`config.mk`:
```
export PLATFORM = asap7
export DESIGN_NAME = phase_moderator
export DESIGN_NICKNAME = d
export VERILOG_FILES = /design/src/rtl/phase_moderator.sv
export SDC_FILE = /design/constraint.sdc
export NUM_CORES = 1
export LEC_CHECK = 0
export BUFFER_PORTS_ARGS = -buffer_cell BUFx2_ASAP7_75t_R
export CAP_MARGIN = 10
export CORE_MARGIN = 1
export CORE_UTILIZATION = 53
export CORNER = BC
export CTS_BUF_LIST = BUFx8_ASAP7_75t_R
export CTS_CLUSTER_DIAMETER = 15
export CTS_CLUSTER_SIZE = 8
export DETAILED_ROUTE_END_ITERATION = 8
export GPL_TIMING_DRIVEN = 0
export PLACE_DENSITY = 0.83
export SKIP_LAST_GASP = 1
export SLEW_MARGIN = 20
export SYNTH_ARGS = -nofsm -noshare
export SYNTH_HDL_FRONTEND = slang
export SYNTH_SLANG_ARGS = --single-unit
```
`constraint.sdc`:
```
# times in ps, capacitances in fF
create_clock -name clk -period 220 [get_ports clk]
set_input_delay 55 -clock clk [delete_from_list [all_inputs] [get_ports clk]]
set_output_delay 55 -clock clk [all_outputs]
set_load 1 [all_outputs]
```
`src/rtl/phase_moderator.sv`:
```
// rtl/phase_moderator.sv - parametrised phase sequencer with per-phase divide and strobes
//
// Ports:
//   clk           rising-edge clock
//   rst_n         asynchronous active-low reset
//   en            run enable; low freezes the sequence
//   sync_clr      synchronous restart to phase 0, cycle 0
//   div           requested cycles-per-phase minus 1
//   phase_idx     current phase number
//   phase_onehot  one-hot decode of phase_idx
//   phase_start   first cycle of the current phase
//   phase_last    final cycle of the current phase
//   wrap          final cycle of the last phase
//   tick_tock     phase_idx[0], legacy two-phase toggle

module phase_moderator #(
    parameter int                NUM_PHASES = 2,
    parameter int                CNT_W      = 8,
    parameter logic [CNT_W-1:0]  DIV_RST    = '0,
    parameter int                PHASE_W    = $clog2(NUM_PHASES)
) (
    input  logic                  clk,
    input  logic                  rst_n,
    input  logic                  en,
    input  logic                  sync_clr,
    input  logic [CNT_W-1:0]      div,
    output logic [PHASE_W-1:0]    phase_idx,
    output logic [NUM_PHASES-1:0] phase_onehot,
    output logic                  phase_start,
    output logic                  phase_last,
    output logic                  wrap,
    output logic                  tick_tock
);

    localparam logic [PHASE_W-1:0] LAST_PHASE = PHASE_W'(NUM_PHASES - 1);

    logic [CNT_W-1:0]   cnt;
    logic [CNT_W-1:0]   div_active;
    logic [CNT_W-1:0]   cnt_nxt;
    logic [CNT_W-1:0]   div_nxt;
    logic [PHASE_W-1:0] idx_nxt;
    logic               at_end;
    logic               in_last_phase;

    // >= rather than == so a divide lowered while frozen ends the phase on
    // the next enabled cycle instead of letting cnt run past div_active.
    assign at_end        = (cnt >= div_active);
    assign in_last_phase = (phase_idx == LAST_PHASE);

    always_comb begin
        cnt_nxt = cnt;
        idx_nxt = phase_idx;
        div_nxt = div_active;
        if (sync_clr) begin
            cnt_nxt = '0;
            idx_nxt = '0;
            div_nxt = div;
        end else if (!en) begin
            // Frozen: the divide register tracks div as a configuration window.
            div_nxt = div;
        end else if (!at_end) begin
            cnt_nxt = cnt + CNT_W'(1);
        end else begin
            // Divide ratio is only sampled at a boundary so a phase never
            // changes length part-way through.
            cnt_nxt = '0;
            div_nxt = div;
            idx_nxt = in_last_phase ? '0 : phase_idx + PHASE_W'(1);
        end
    end

    always_ff @(posedge clk or negedge rst_n) begin
        if (!rst_n) begin
            cnt        <= '0;
            phase_idx  <= '0;
            div_active <= DIV_RST;
        end else begin
            cnt        <= cnt_nxt;
            phase_idx  <= idx_nxt;
            div_active <= div_nxt;
        end
    end

    // Strobes are gated by rst_n directly so they drop with reset assertion
    // without waiting for a clock edge.
    always_comb begin
        phase_onehot = NUM_PHASES'(1) << phase_idx;
        tick_tock    = phase_idx[0];
        phase_start  = rst_n & en & (cnt == '0);
        phase_last   = rst_n & en & at_end;
        wrap         = phase_last & in_last_phase;
    end

endmodule

```
==> load_flow_metrics.sql, run 1 <==
INSERT INTO impl_metrics (metric_group, metric, value, unit) VALUES
('status', 'outcome', 'complete, but fails checks', ''),
('status', 'violated_checks', 'setup timing', ''),
('detailed_routing', 'wl', '310', 'um'),
('pwr', 'pwr_density_cell', '12500', 'nW/um^2'),
('setup_path', 'critPathMaxStageDelay', '51', 'ps'),
('sta', 'fmax', '3730', 'MHz'),
('yosys', 'largest_area_contributor_in_the_synthesized_netlist', 'DFFASRHQNx1_ASAP7_75t_R', ''),
('yosys', 'synth_area', '16.0', 'sq um'),
('global_route', 'globalRoute.totalOverflow', '0', ''),
('placed_design', 'gpl.final_weighted_congestion', '0.481', ''),
('die', 'ioPinCount', '19', ''),
('die', 'initial_core_util', '0.542', ''),
('die', 'chipWidth', '7.49', 'um'),
('clock_tree', 'clkTransAtPathRegs', '11', 'ps'),
('setup_path', 'critPathTopFamily', 'simple AND/OR/NAND/NOR gates', ''),
('layout', 'flow.area_growth_from_synthesis', '30.3', '%'),
('setup_path', 'worstPathArrival', '213', 'ps'),
('yosys', 'yosysWarningCount', '1', ''),
('detailed_routing', 'vias', '1271', ''),
('pwr', 'power.ir.vdd_worst', '6.76', 'mV'),
('setup_path', 'crit_chain', 'AND2x2 > OR5x1 > OR2x6 > OAI21x1 > AND4x1 > BUFx3', ''),
('die', 'die_y', '7.49', 'um'),
('detailed_routing', 'wl_per_cell', '1.50', 'um'),
('pwr', 'proportion_of_power_drawn_by_flip_flops_and_latches', '0.350', ''),
('sta', 'final.min_clock_period', '268', 'ps'),
('setup_path', 'worst-path-buf-inv', '1', ''),
('setup_path', 'worst-r2r-setup-slack', '10', 'ps'),
('clock_tree', 'cts_buffers', '3', ''),
('min_path', 'timing.hold.worst.class', 'in -> async', ''),
('sta', 'slew_viol_final', '0', ''),
('setup_path', 'worst-path-max-fanout', '5', ''),
('layout', 'final_net_count', '179', ''),
('pwr', 'power.static_leakage', '12.1', 'nW'),
('detailed_routing', 'routed-wl-m4', '25', 'um'),
('setup_path', 'timing.reg2reg.worst_path_depth', '6', ''),
('sta', 'maxSlewHeadroom', '0.807', ''),
('layout', 'final_cell_area', '20.8', 'sq um'),
('global_route', 'grt_pass1_wl', '519', 'um'),
('die', 'die-area', '56.1', 'sq um'),
('layout', 'most_common_cell_after_layout_fill_and_taps_aside', 'BUFx2_ASAP7_75t_R', ''),
('setup_path', 'criticalPathCategory', 'reg -> out', ''),
('die', 'num_rows', '20', ''),
('sta', 'final_setup_slack_of_the_worst_path', '-48.1', 'ps'),
('sta', 'setup_viol', '2', ''),
('layout', 'diodes', '0', ''),
('pwr', 'internal-power', '0.183', 'mW'),
('global_route', 'first_global_vias', '1171', ''),
('yosys', 'synth.area.top_cells', 'DFFASRHQNx1_ASAP7_75t_R (40%), OA211x2_ASAP7_75t_R (8.0%), AO21x1_ASAP7_75t_R (5.5%), AND4x1_ASAP7_75t_R (4.5%), AND2x2_ASAP7_75t_R (4.4%)', ''),
('layout', 'nFillCells', '156', ''),
('sta', 'fin_worst_hold_slack', '29.3', 'ps'),
('setup_path', 'end_kind', 'output pin', ''),
('flow_run', 'cap_violations', '0', ''),
('sta', 'hold_viol_final', '0', ''),
('detailed_routing', 'post_drt_via_cell_ratio', '6.17', ''),
('layout', 'layout.cells.non_filler', '206', ''),
('placed_design', 'placedInstanceArea', '19.2', 'sq um'),
('die', 'design.core.area', '29.5', 'sq um'),
('setup_path', 'critPathSlowestCell', 'DFFASRHQNx1_ASAP7_75t_R', ''),
('detailed_routing', 'detail_route.first_pass.iterations', '3', ''),
('global_route', 'grt_start_max_net_pins', '21', ''),
('detailed_routing', 'remaining_antenna_violation_count_after_routing', '0', ''),
('clock_tree', 'cts_tree', 'built', ''),
('yosys', 'library_cells_used_by_synthesis', '30', ''),
('layout', 'mostFrequentLayoutCells', 'BUFx2_ASAP7_75t_R (18), DFFASRHQNx1_ASAP7_75t_R (17), TIEHIx1_ASAP7_75t_R (17)', ''),
('sta', 'timing_worst_slew_pin_value', '61.8', 'ps'),
('clock_tree', 'clock_tree.root_cell', 'BUFx8_ASAP7_75t_R', ''),
('setup_path', 'critPathRequiredTime', '165', 'ps'),
('setup_path', 'crit-reg2reg-launch', 'cnt[2]', ''),
('placed_design', 'post-place-cells', '190', ''),
('detailed_routing', 'drc', '0', ''),
('pwr', 'p_switching', '0.0758', 'mW');
==> layout make-up <==
class / instances / area [sq um] / area share
Buffer: 5 / 0.525 / 0.0252
Clock buffer: 3 / 0.525 / 0.0252
Clock inverter: 1 / 0.0437 / 0.00210
Inverter: 15 / 0.671 / 0.0322
Multi-Input combinational cell: 77 / 8.21 / 0.395
Sequential cell: 17 / 6.44 / 0.310
Tap cell: 40 / 1.17 / 0.0561
Tie cell: 17 / 0.744 / 0.0357
Timing Repair Buffer: 31 / 2.48 / 0.119
==> flip-flops by register name (all words and copies together) (netlist names) <==
signal      cells
div_active      8
phase_idx       1
cnt             8
==> worst max path at each step <==
stage	from	to	cells past startpoint
after floorplan	cnt[0]	wrap	7
after global placement	cnt[1]	wrap	7
after detailed placement	cnt[1]	wrap	7
after CTS	cnt[0]	wrap	8
after global routing	cnt[6]	wrap	6
final	cnt[6]	wrap	6
==> cell usage after synthesis <==
cell	n
DFFASRHQNx1_ASAP7_75t_R	17
INVx1_ASAP7_75t_R	14
OA211x2_ASAP7_75t_R	11
AO21x1_ASAP7_75t_R	10
AND2x2_ASAP7_75t_R	8
AND4x1_ASAP7_75t_R	7
AND3x1_ASAP7_75t_R	6
OAI21x1_ASAP7_75t_R	6
NOR2x1_ASAP7_75t_R	4
OR3x1_ASAP7_75t_R	4
BUFx2_ASAP7_75t_R	3
BUFx6f_ASAP7_75t_R	3
NAND2x1_ASAP7_75t_R	3
OA21x2_ASAP7_75t_R	2
OA22x2_ASAP7_75t_R	2
OR2x2_ASAP7_75t_R	2
OR4x1_ASAP7_75t_R	2
AND4x2_ASAP7_75t_R	1
AO21x2_ASAP7_75t_R	1
AO22x1_ASAP7_75t_R	1
AOI21x1_ASAP7_75t_R	1
BUFx3_ASAP7_75t_R	1
INVx2_ASAP7_75t_R	1
MAJx2_ASAP7_75t_R	1
NOR2x2_ASAP7_75t_R	1
OA221x2_ASAP7_75t_R	1
OR5x1_ASAP7_75t_R	1
TIEHIx1_ASAP7_75t_R	1
XNOR2x1_ASAP7_75t_R	1
XOR2x2_ASAP7_75t_R	1
==> power groups by stage <==
stage	registers, mW	logic, mW	clock network, mW
after floorplan	0.0928	0.0479	0
after global placement	0.0933	0.0588	0
after detailed placement	0.0935	0.0594	0
after CTS	0.0908	0.0655	0.103
after global routing	0.0910	0.0693	0.106
final	0.0907	0.0663	0.102
==> routing by layer <==
| metal | up-vias | GRT usage | part of all wire |
|---|---|---|---|
| M1 | 492 | - | - |
| M2 | 692 | 0.147 | 0.36 |
| M3 | 74 | 0.148 | 0.52 |
| M4 | 13 | 0.0218 | 0.081 |
| M5 | 0 | 0.0319 | 0.039 |
| M6 | 0 | 0 | 0 |
| M7 | - | 0 | 0 |
==> logic make-up (layout without fill, tap and decap cells) <==
kind of cell,after synthesis,after routing,share of synthesized area
AND/OR/NAND/NOR,39,39,0.229
AO/OA/AOI/OAI,35,35,0.247
buffers and inverters,22,55,0.0886
flip-flops,17,17,0.404
XOR/XNOR,2,2,0.0210
adder cells (fa/ha/maj),1,1,0.00822
other,1,17,0.00274
==> worst reg2reg max path, stage delays in order, from the launching register on <==
cell,delay [ps]
DFFASRHQNx1_ASAP7_75t_R,50
BUFx3_ASAP7_75t_R,20
OR4x1_ASAP7_75t_R,35
OR3x1_ASAP7_75t_R,29
OR2x2_ASAP7_75t_R,25
OAI21x1_ASAP7_75t_R,11
AND4x2_ASAP7_75t_R,26
==> per-stage QoR <==
stage	util	setup slack [ps]	setup TNS (ps)
2_1_floorplan	-	-12.7	-21.2
3_3_place_gp	0.651	-31.5	-62.4
3_5_place_dp	0.651	-33.0	-67.5
4_1_cts	0.697	-52.8	-103
5_1_grt	0.706	-52.1	-102
6_report	0.706	-48.1	-93.0
==> what timing repair did <==
item	in CTS	in global routing
hold buffers	0	0
setup buffers	9	5
endpoints found under the setup margin	2	5
resized for setup	3	0
pin swaps	7	3
No activity file was read; power rests on OpenSTA's default activity.
==> inputs of run 2 (changes only) <==
--- a/config.mk
+++ b/config.mk
@@ -5,10 +5,11 @@
 export SDC_FILE = /design/constraint.sdc
 export NUM_CORES = 1
 export LEC_CHECK = 0
+export ABC_AREA = 1
 export BUFFER_PORTS_ARGS = -buffer_cell BUFx2_ASAP7_75t_R
 export CAP_MARGIN = 10
-export CORE_MARGIN = 1
-export CORE_UTILIZATION = 53
+export CORE_MARGIN = 1.5
+export CORE_UTILIZATION = 54
 export CORNER = BC
 export CTS_BUF_LIST = BUFx8_ASAP7_75t_R
 export CTS_CLUSTER_DIAMETER = 15
==> run 2 against run 1 <==
  * The flow still finishes with violations (setup timing)
  * Design area rose by 26%
  * Worst setup slack improved by 23 ps
  * Die area is 54% higher
  * Cell count increased by 21%
  * Clock skew up 0.22 ps
  * Sequential power increased by 23%
  * Sequential cell count unchanged
  * Hold slack worse by 0.92 ps
  * Area after synthesis rose by 34%
  * Synthesized cell count grew 33%
==> load_flow_metrics.sql, run 2 <==
INSERT INTO impl_metrics (metric_group, metric, value, unit) VALUES
('status', 'outcome', 'complete, but fails checks', ''),
('status', 'violated_checks', 'setup timing', ''),
('yosys', 'adder_and_majority_cell_fraction_of_the_synthesized_area', '0', ''),
('clock_tree', 'cts-root-to-sink-buffers', '2', ''),
('placed_design', 'portbufs', '16', ''),
('sta', 'fmax', '4080', 'MHz'),
('setup_path', 'worst-r2r-setup-slack', '20', 'ps'),
('yosys', 'combinational_family_with_the_most_area_after_synthesis', 'simple AND/OR/NAND/NOR gates', ''),
('sta', 'slew_viol_final', '0', ''),
('die', 'chipWidth', '9.29', 'um'),
('sta', 'final_setup_slack_of_the_worst_path', '-25.2', 'ps'),
('die', 'initial_core_util', '0.575', ''),
('clock_tree', 'post_cts_hold_buffer_count', '0', ''),
('yosys', 'synth_sequential_area_ratio', '0.301', ''),
('sta', 'setup_viol', '3', ''),
('pwr', 'power.static_leakage', '14.9', 'nW'),
('die', 'die-area', '86.4', 'sq um'),
('clock_tree', 'clkTransAtPathRegs', '11', 'ps'),
('pwr', 'power.ir.vdd_worst', '4.32', 'mV'),
('layout', 'final_cell_utilization_of_the_core', '0.707', ''),
('placed_design', 'placedInstanceArea', '24.5', 'sq um'),
('global_route', 'first_global_vias', '1322', ''),
('yosys', 'synth_compound_gate_area_share', '0.137', ''),
('pwr', 'pwr_density_cell', '13400', 'nW/um^2'),
('sta', 'maxSlewHeadroom', '0.822', ''),
('die', 'ioPinCount', '19', ''),
('yosys', 'netlist_instances', '156', ''),
('yosys', 'yosysWarningCount', '1', ''),
('layout', 'final_cell_area', '26.3', 'sq um'),
('sta', 'setup_total_negative_slack', '-60.5', 'ps'),
('die', 'num_rows', '22', ''),
('pwr', 'total_power_consumption_of_the_routed_design', '0.353', 'mW'),
('yosys', 'syn-mean-instance-area', '0.137', 'sq um'),
('detailed_routing', 'drc', '0', ''),
('sta', 'final_min_period_over_clock_period', '1.11', ''),
('global_route', 'grt_use_total', '0.0510', ''),
('detailed_routing', 'wl', '349', 'um'),
('clock_tree', 'total_number_of_clock_tree_sinks', '17', ''),
('setup_path', 'worstPathArrival', '190', 'ps'),
('setup_path', 'critPathRequiredTime', '165', 'ps'),
('global_route', 'grt_pass1_wl', '576', 'um'),
('clock_tree', 'cts_buffers', '3', ''),
('yosys', 'synth_area', '21.4', 'sq um'),
('layout', 'most_common_cell_after_layout_fill_and_taps_aside', 'NOR2x1_ASAP7_75t_R', ''),
('detailed_routing', 'detail_route.first_pass.iterations', '2', ''),
('detailed_routing', 'remaining_antenna_violation_count_after_routing', '0', ''),
('yosys', 'synthFlopType', 'DFFASRHQNx1_ASAP7_75t_R', ''),
('setup_path', 'end_kind', 'output pin', ''),
('sta', 'hold_viol_final', '0', ''),
('layout', 'final_net_count', '218', ''),
('clock_tree', 'insertion_delay', '34', 'ps'),
('min_path', 'timing.hold.worst.class', 'in -> async', ''),
('yosys', 'library_cells_used_by_synthesis', '35', ''),
('yosys', 'synth_largest_type_area_fraction', '0.301', ''),
('flow_run', 'cap_violations', '0', ''),
('setup_path', 'criticalPathCategory', 'reg -> out', ''),
('global_route', 'grt_start_max_net_pins', '19', ''),
('yosys', 'synth_async_sr_flop_share', '1.00', ''),
('yosys', 'xor_and_xnor_area_share_after_synthesis', '0.0859', ''),
('yosys', 'largest_area_contributor_in_the_synthesized_netlist', 'DFFASRHQNx1_ASAP7_75t_R', ''),
('yosys', 'synth_most_common_cell', 'NOR2x1_ASAP7_75t_R', ''),
('global_route', 'globalRoute.totalOverflow', '0', ''),
('layout', 'flow.area_growth_from_synthesis', '22.9', '%'),
('placed_design', 'dp_hpwl', '268', 'um'),
('sta', 'final.min_clock_period', '245', 'ps'),
('layout', 'mostFrequentLayoutCells', 'NOR2x1_ASAP7_75t_R (23), NAND2x1_ASAP7_75t_R (19)', ''),
('clock_tree', 'cts_max_level', '1', ''),
('detailed_routing', 'post_drt_via_cell_ratio', '5.47', ''),
('layout', 'diodes', '0', ''),
('yosys', 'synth.area.top_cells', 'DFFASRHQNx1_ASAP7_75t_R (30%), NOR2x1_ASAP7_75t_R (9.4%), AOI21x1_ASAP7_75t_R (9.3%), NAND2x1_ASAP7_75t_R (7.8%), NOR3x1_ASAP7_75t_R (6.0%)', ''),
('detailed_routing', 'wl_per_cell', '1.40', 'um'),
('detailed_routing', 'dr.first_iter.drc_count', '5', ''),
('layout', 'layout-drive-gt1-share', '0.376', ''),
('placed_design', 'gpl.final_weighted_congestion', '0.474', ''),
('setup_path', 'worst-path-max-fanout', '6', ''),
('die', 'design.core.area', '37.2', 'sq um'),
('layout', 'nFillCells', '192', ''),
('detailed_routing', 'vias', '1362', ''),
('yosys', 'synth-seq-cells', '17', ''),
('sta', 'rsz0062_at_grt', 'true', ''),
('clock_tree', 'clock_tree.root_cell', 'BUFx8_ASAP7_75t_R', ''),
('yosys', 'post_synth_and_or_nand_nor_area_fraction', '0.363', ''),
('clock_tree', 'cts_tree', 'built', ''),
('layout', 'layout_top_registers', 'cnt: 8 flops, div_active: 8 flops, phase_idx: 1 flops', ''),
('sta', 'timing_worst_slew_pin_value', '57.1', 'ps'),
('setup_path', 'critPathLaunchType', 'flip-flop', ''),
('sta', 'fin_skew', '1.35', 'ps'),
('die', 'die_y', '9.29', 'um'),
('yosys', 'synth_common_cells', 'NOR2x1_ASAP7_75t_R (23), NAND2x1_ASAP7_75t_R (19), AOI21x1_ASAP7_75t_R (17), DFFASRHQNx1_ASAP7_75t_R (17), INVx1_ASAP7_75t_R (12)', '');
[run 2: cell families (layout without fill, tap and decap cells)]
group,after synthesis,after routing
other,1,17
xor gates and xnor gates,11,11
DFF,17,17
buffers and inverters,31,64
AOI/OAI and AO/OA,25,25
and+or+nand+nor,71,71
[run 2: worst paths after layout]
check	start	to	depth (start not counted)
worst max-delay path	cnt[6]	wrap	8
worst min-delay path	rst_n	cnt[7]	1
worst max register to register	div_active[5]	div_active[7]	9
worst min register to register	cnt[0]	cnt[0]	2
max in group asynchronous	rst_n	cnt[0]	1
min in group clk	div[0]	div_active[0]	3
[run 2: through the flow]
step | instances | worst slack (ps) | hold WS, ps
6_report | 249 | -25.2 | 28.4
5_1_grt | 249 | -31.1 | 29.0
4_1_cts | 246 | -26.3 | 28.9
3_5_place_dp | 232 | 0.767 | 51.9
3_3_place_gp | 232 | 3.38 | 51.2
2_1_floorplan | 172 | 20.7 | 38.1
[run 2: area by class of cell]
cell class | count | area [sq um] | area share
Multi-Input combinational cell | 107 | 12.5 | 0.476
Sequential cell | 17 | 6.44 | 0.245
Timing Repair Buffer | 29 | 2.32 | 0.0882
Tap cell | 44 | 1.28 | 0.0488
Buffer | 10 | 1.22 | 0.0466
Inverter | 21 | 1.18 | 0.0449
Tie cell | 17 | 0.744 | 0.0283
Clock buffer | 3 | 0.525 | 0.0200
Clock inverter | 1 | 0.0437 | 0.00166
[run 2: critical path, cell delays in order, from the launching register on]
cell and delay, ps:
DFFASRHQNx1_ASAP7_75t_R 42, BUFx6f_ASAP7_75t_R 17, XNOR2x1_ASAP7_75t_R 17, NAND2x1_ASAP7_75t_R 9, NOR2x1_ASAP7_75t_R 11, OAI21x1_ASAP7_75t_R 12
NAND2x1_ASAP7_75t_R 14, AND3x1_ASAP7_75t_R 19, BUFx3_ASAP7_75t_R 13
[run 2: repair_timing]
item | 4_1_cts | 5_1_grt
pin swaps | 7 | 5
setup buffers | 10 | 3
resized for setup | 3 | 0
endpoints found under the setup margin | 2 | 3
[run 2: metal layers]
layer  part of all wire  routed length, um  GRT usage
M7                    0                  0          0
M6                    0                  0          0
M5               0.0086                  3     0.0101
M4                0.080                 28     0.0177
M3                 0.51                178      0.109
M2                 0.40                138      0.109
[run 2: report_power, final]
| part | switching (mW) | total [mW] | internal (mW) |
|---|---|---|---|
| clock | 0.0388 | 0.102 | 0.0628 |
| combinational | 0.0778 | 0.139 | 0.0611 |
| sequential | 0.0102 | 0.112 | 0.102 |
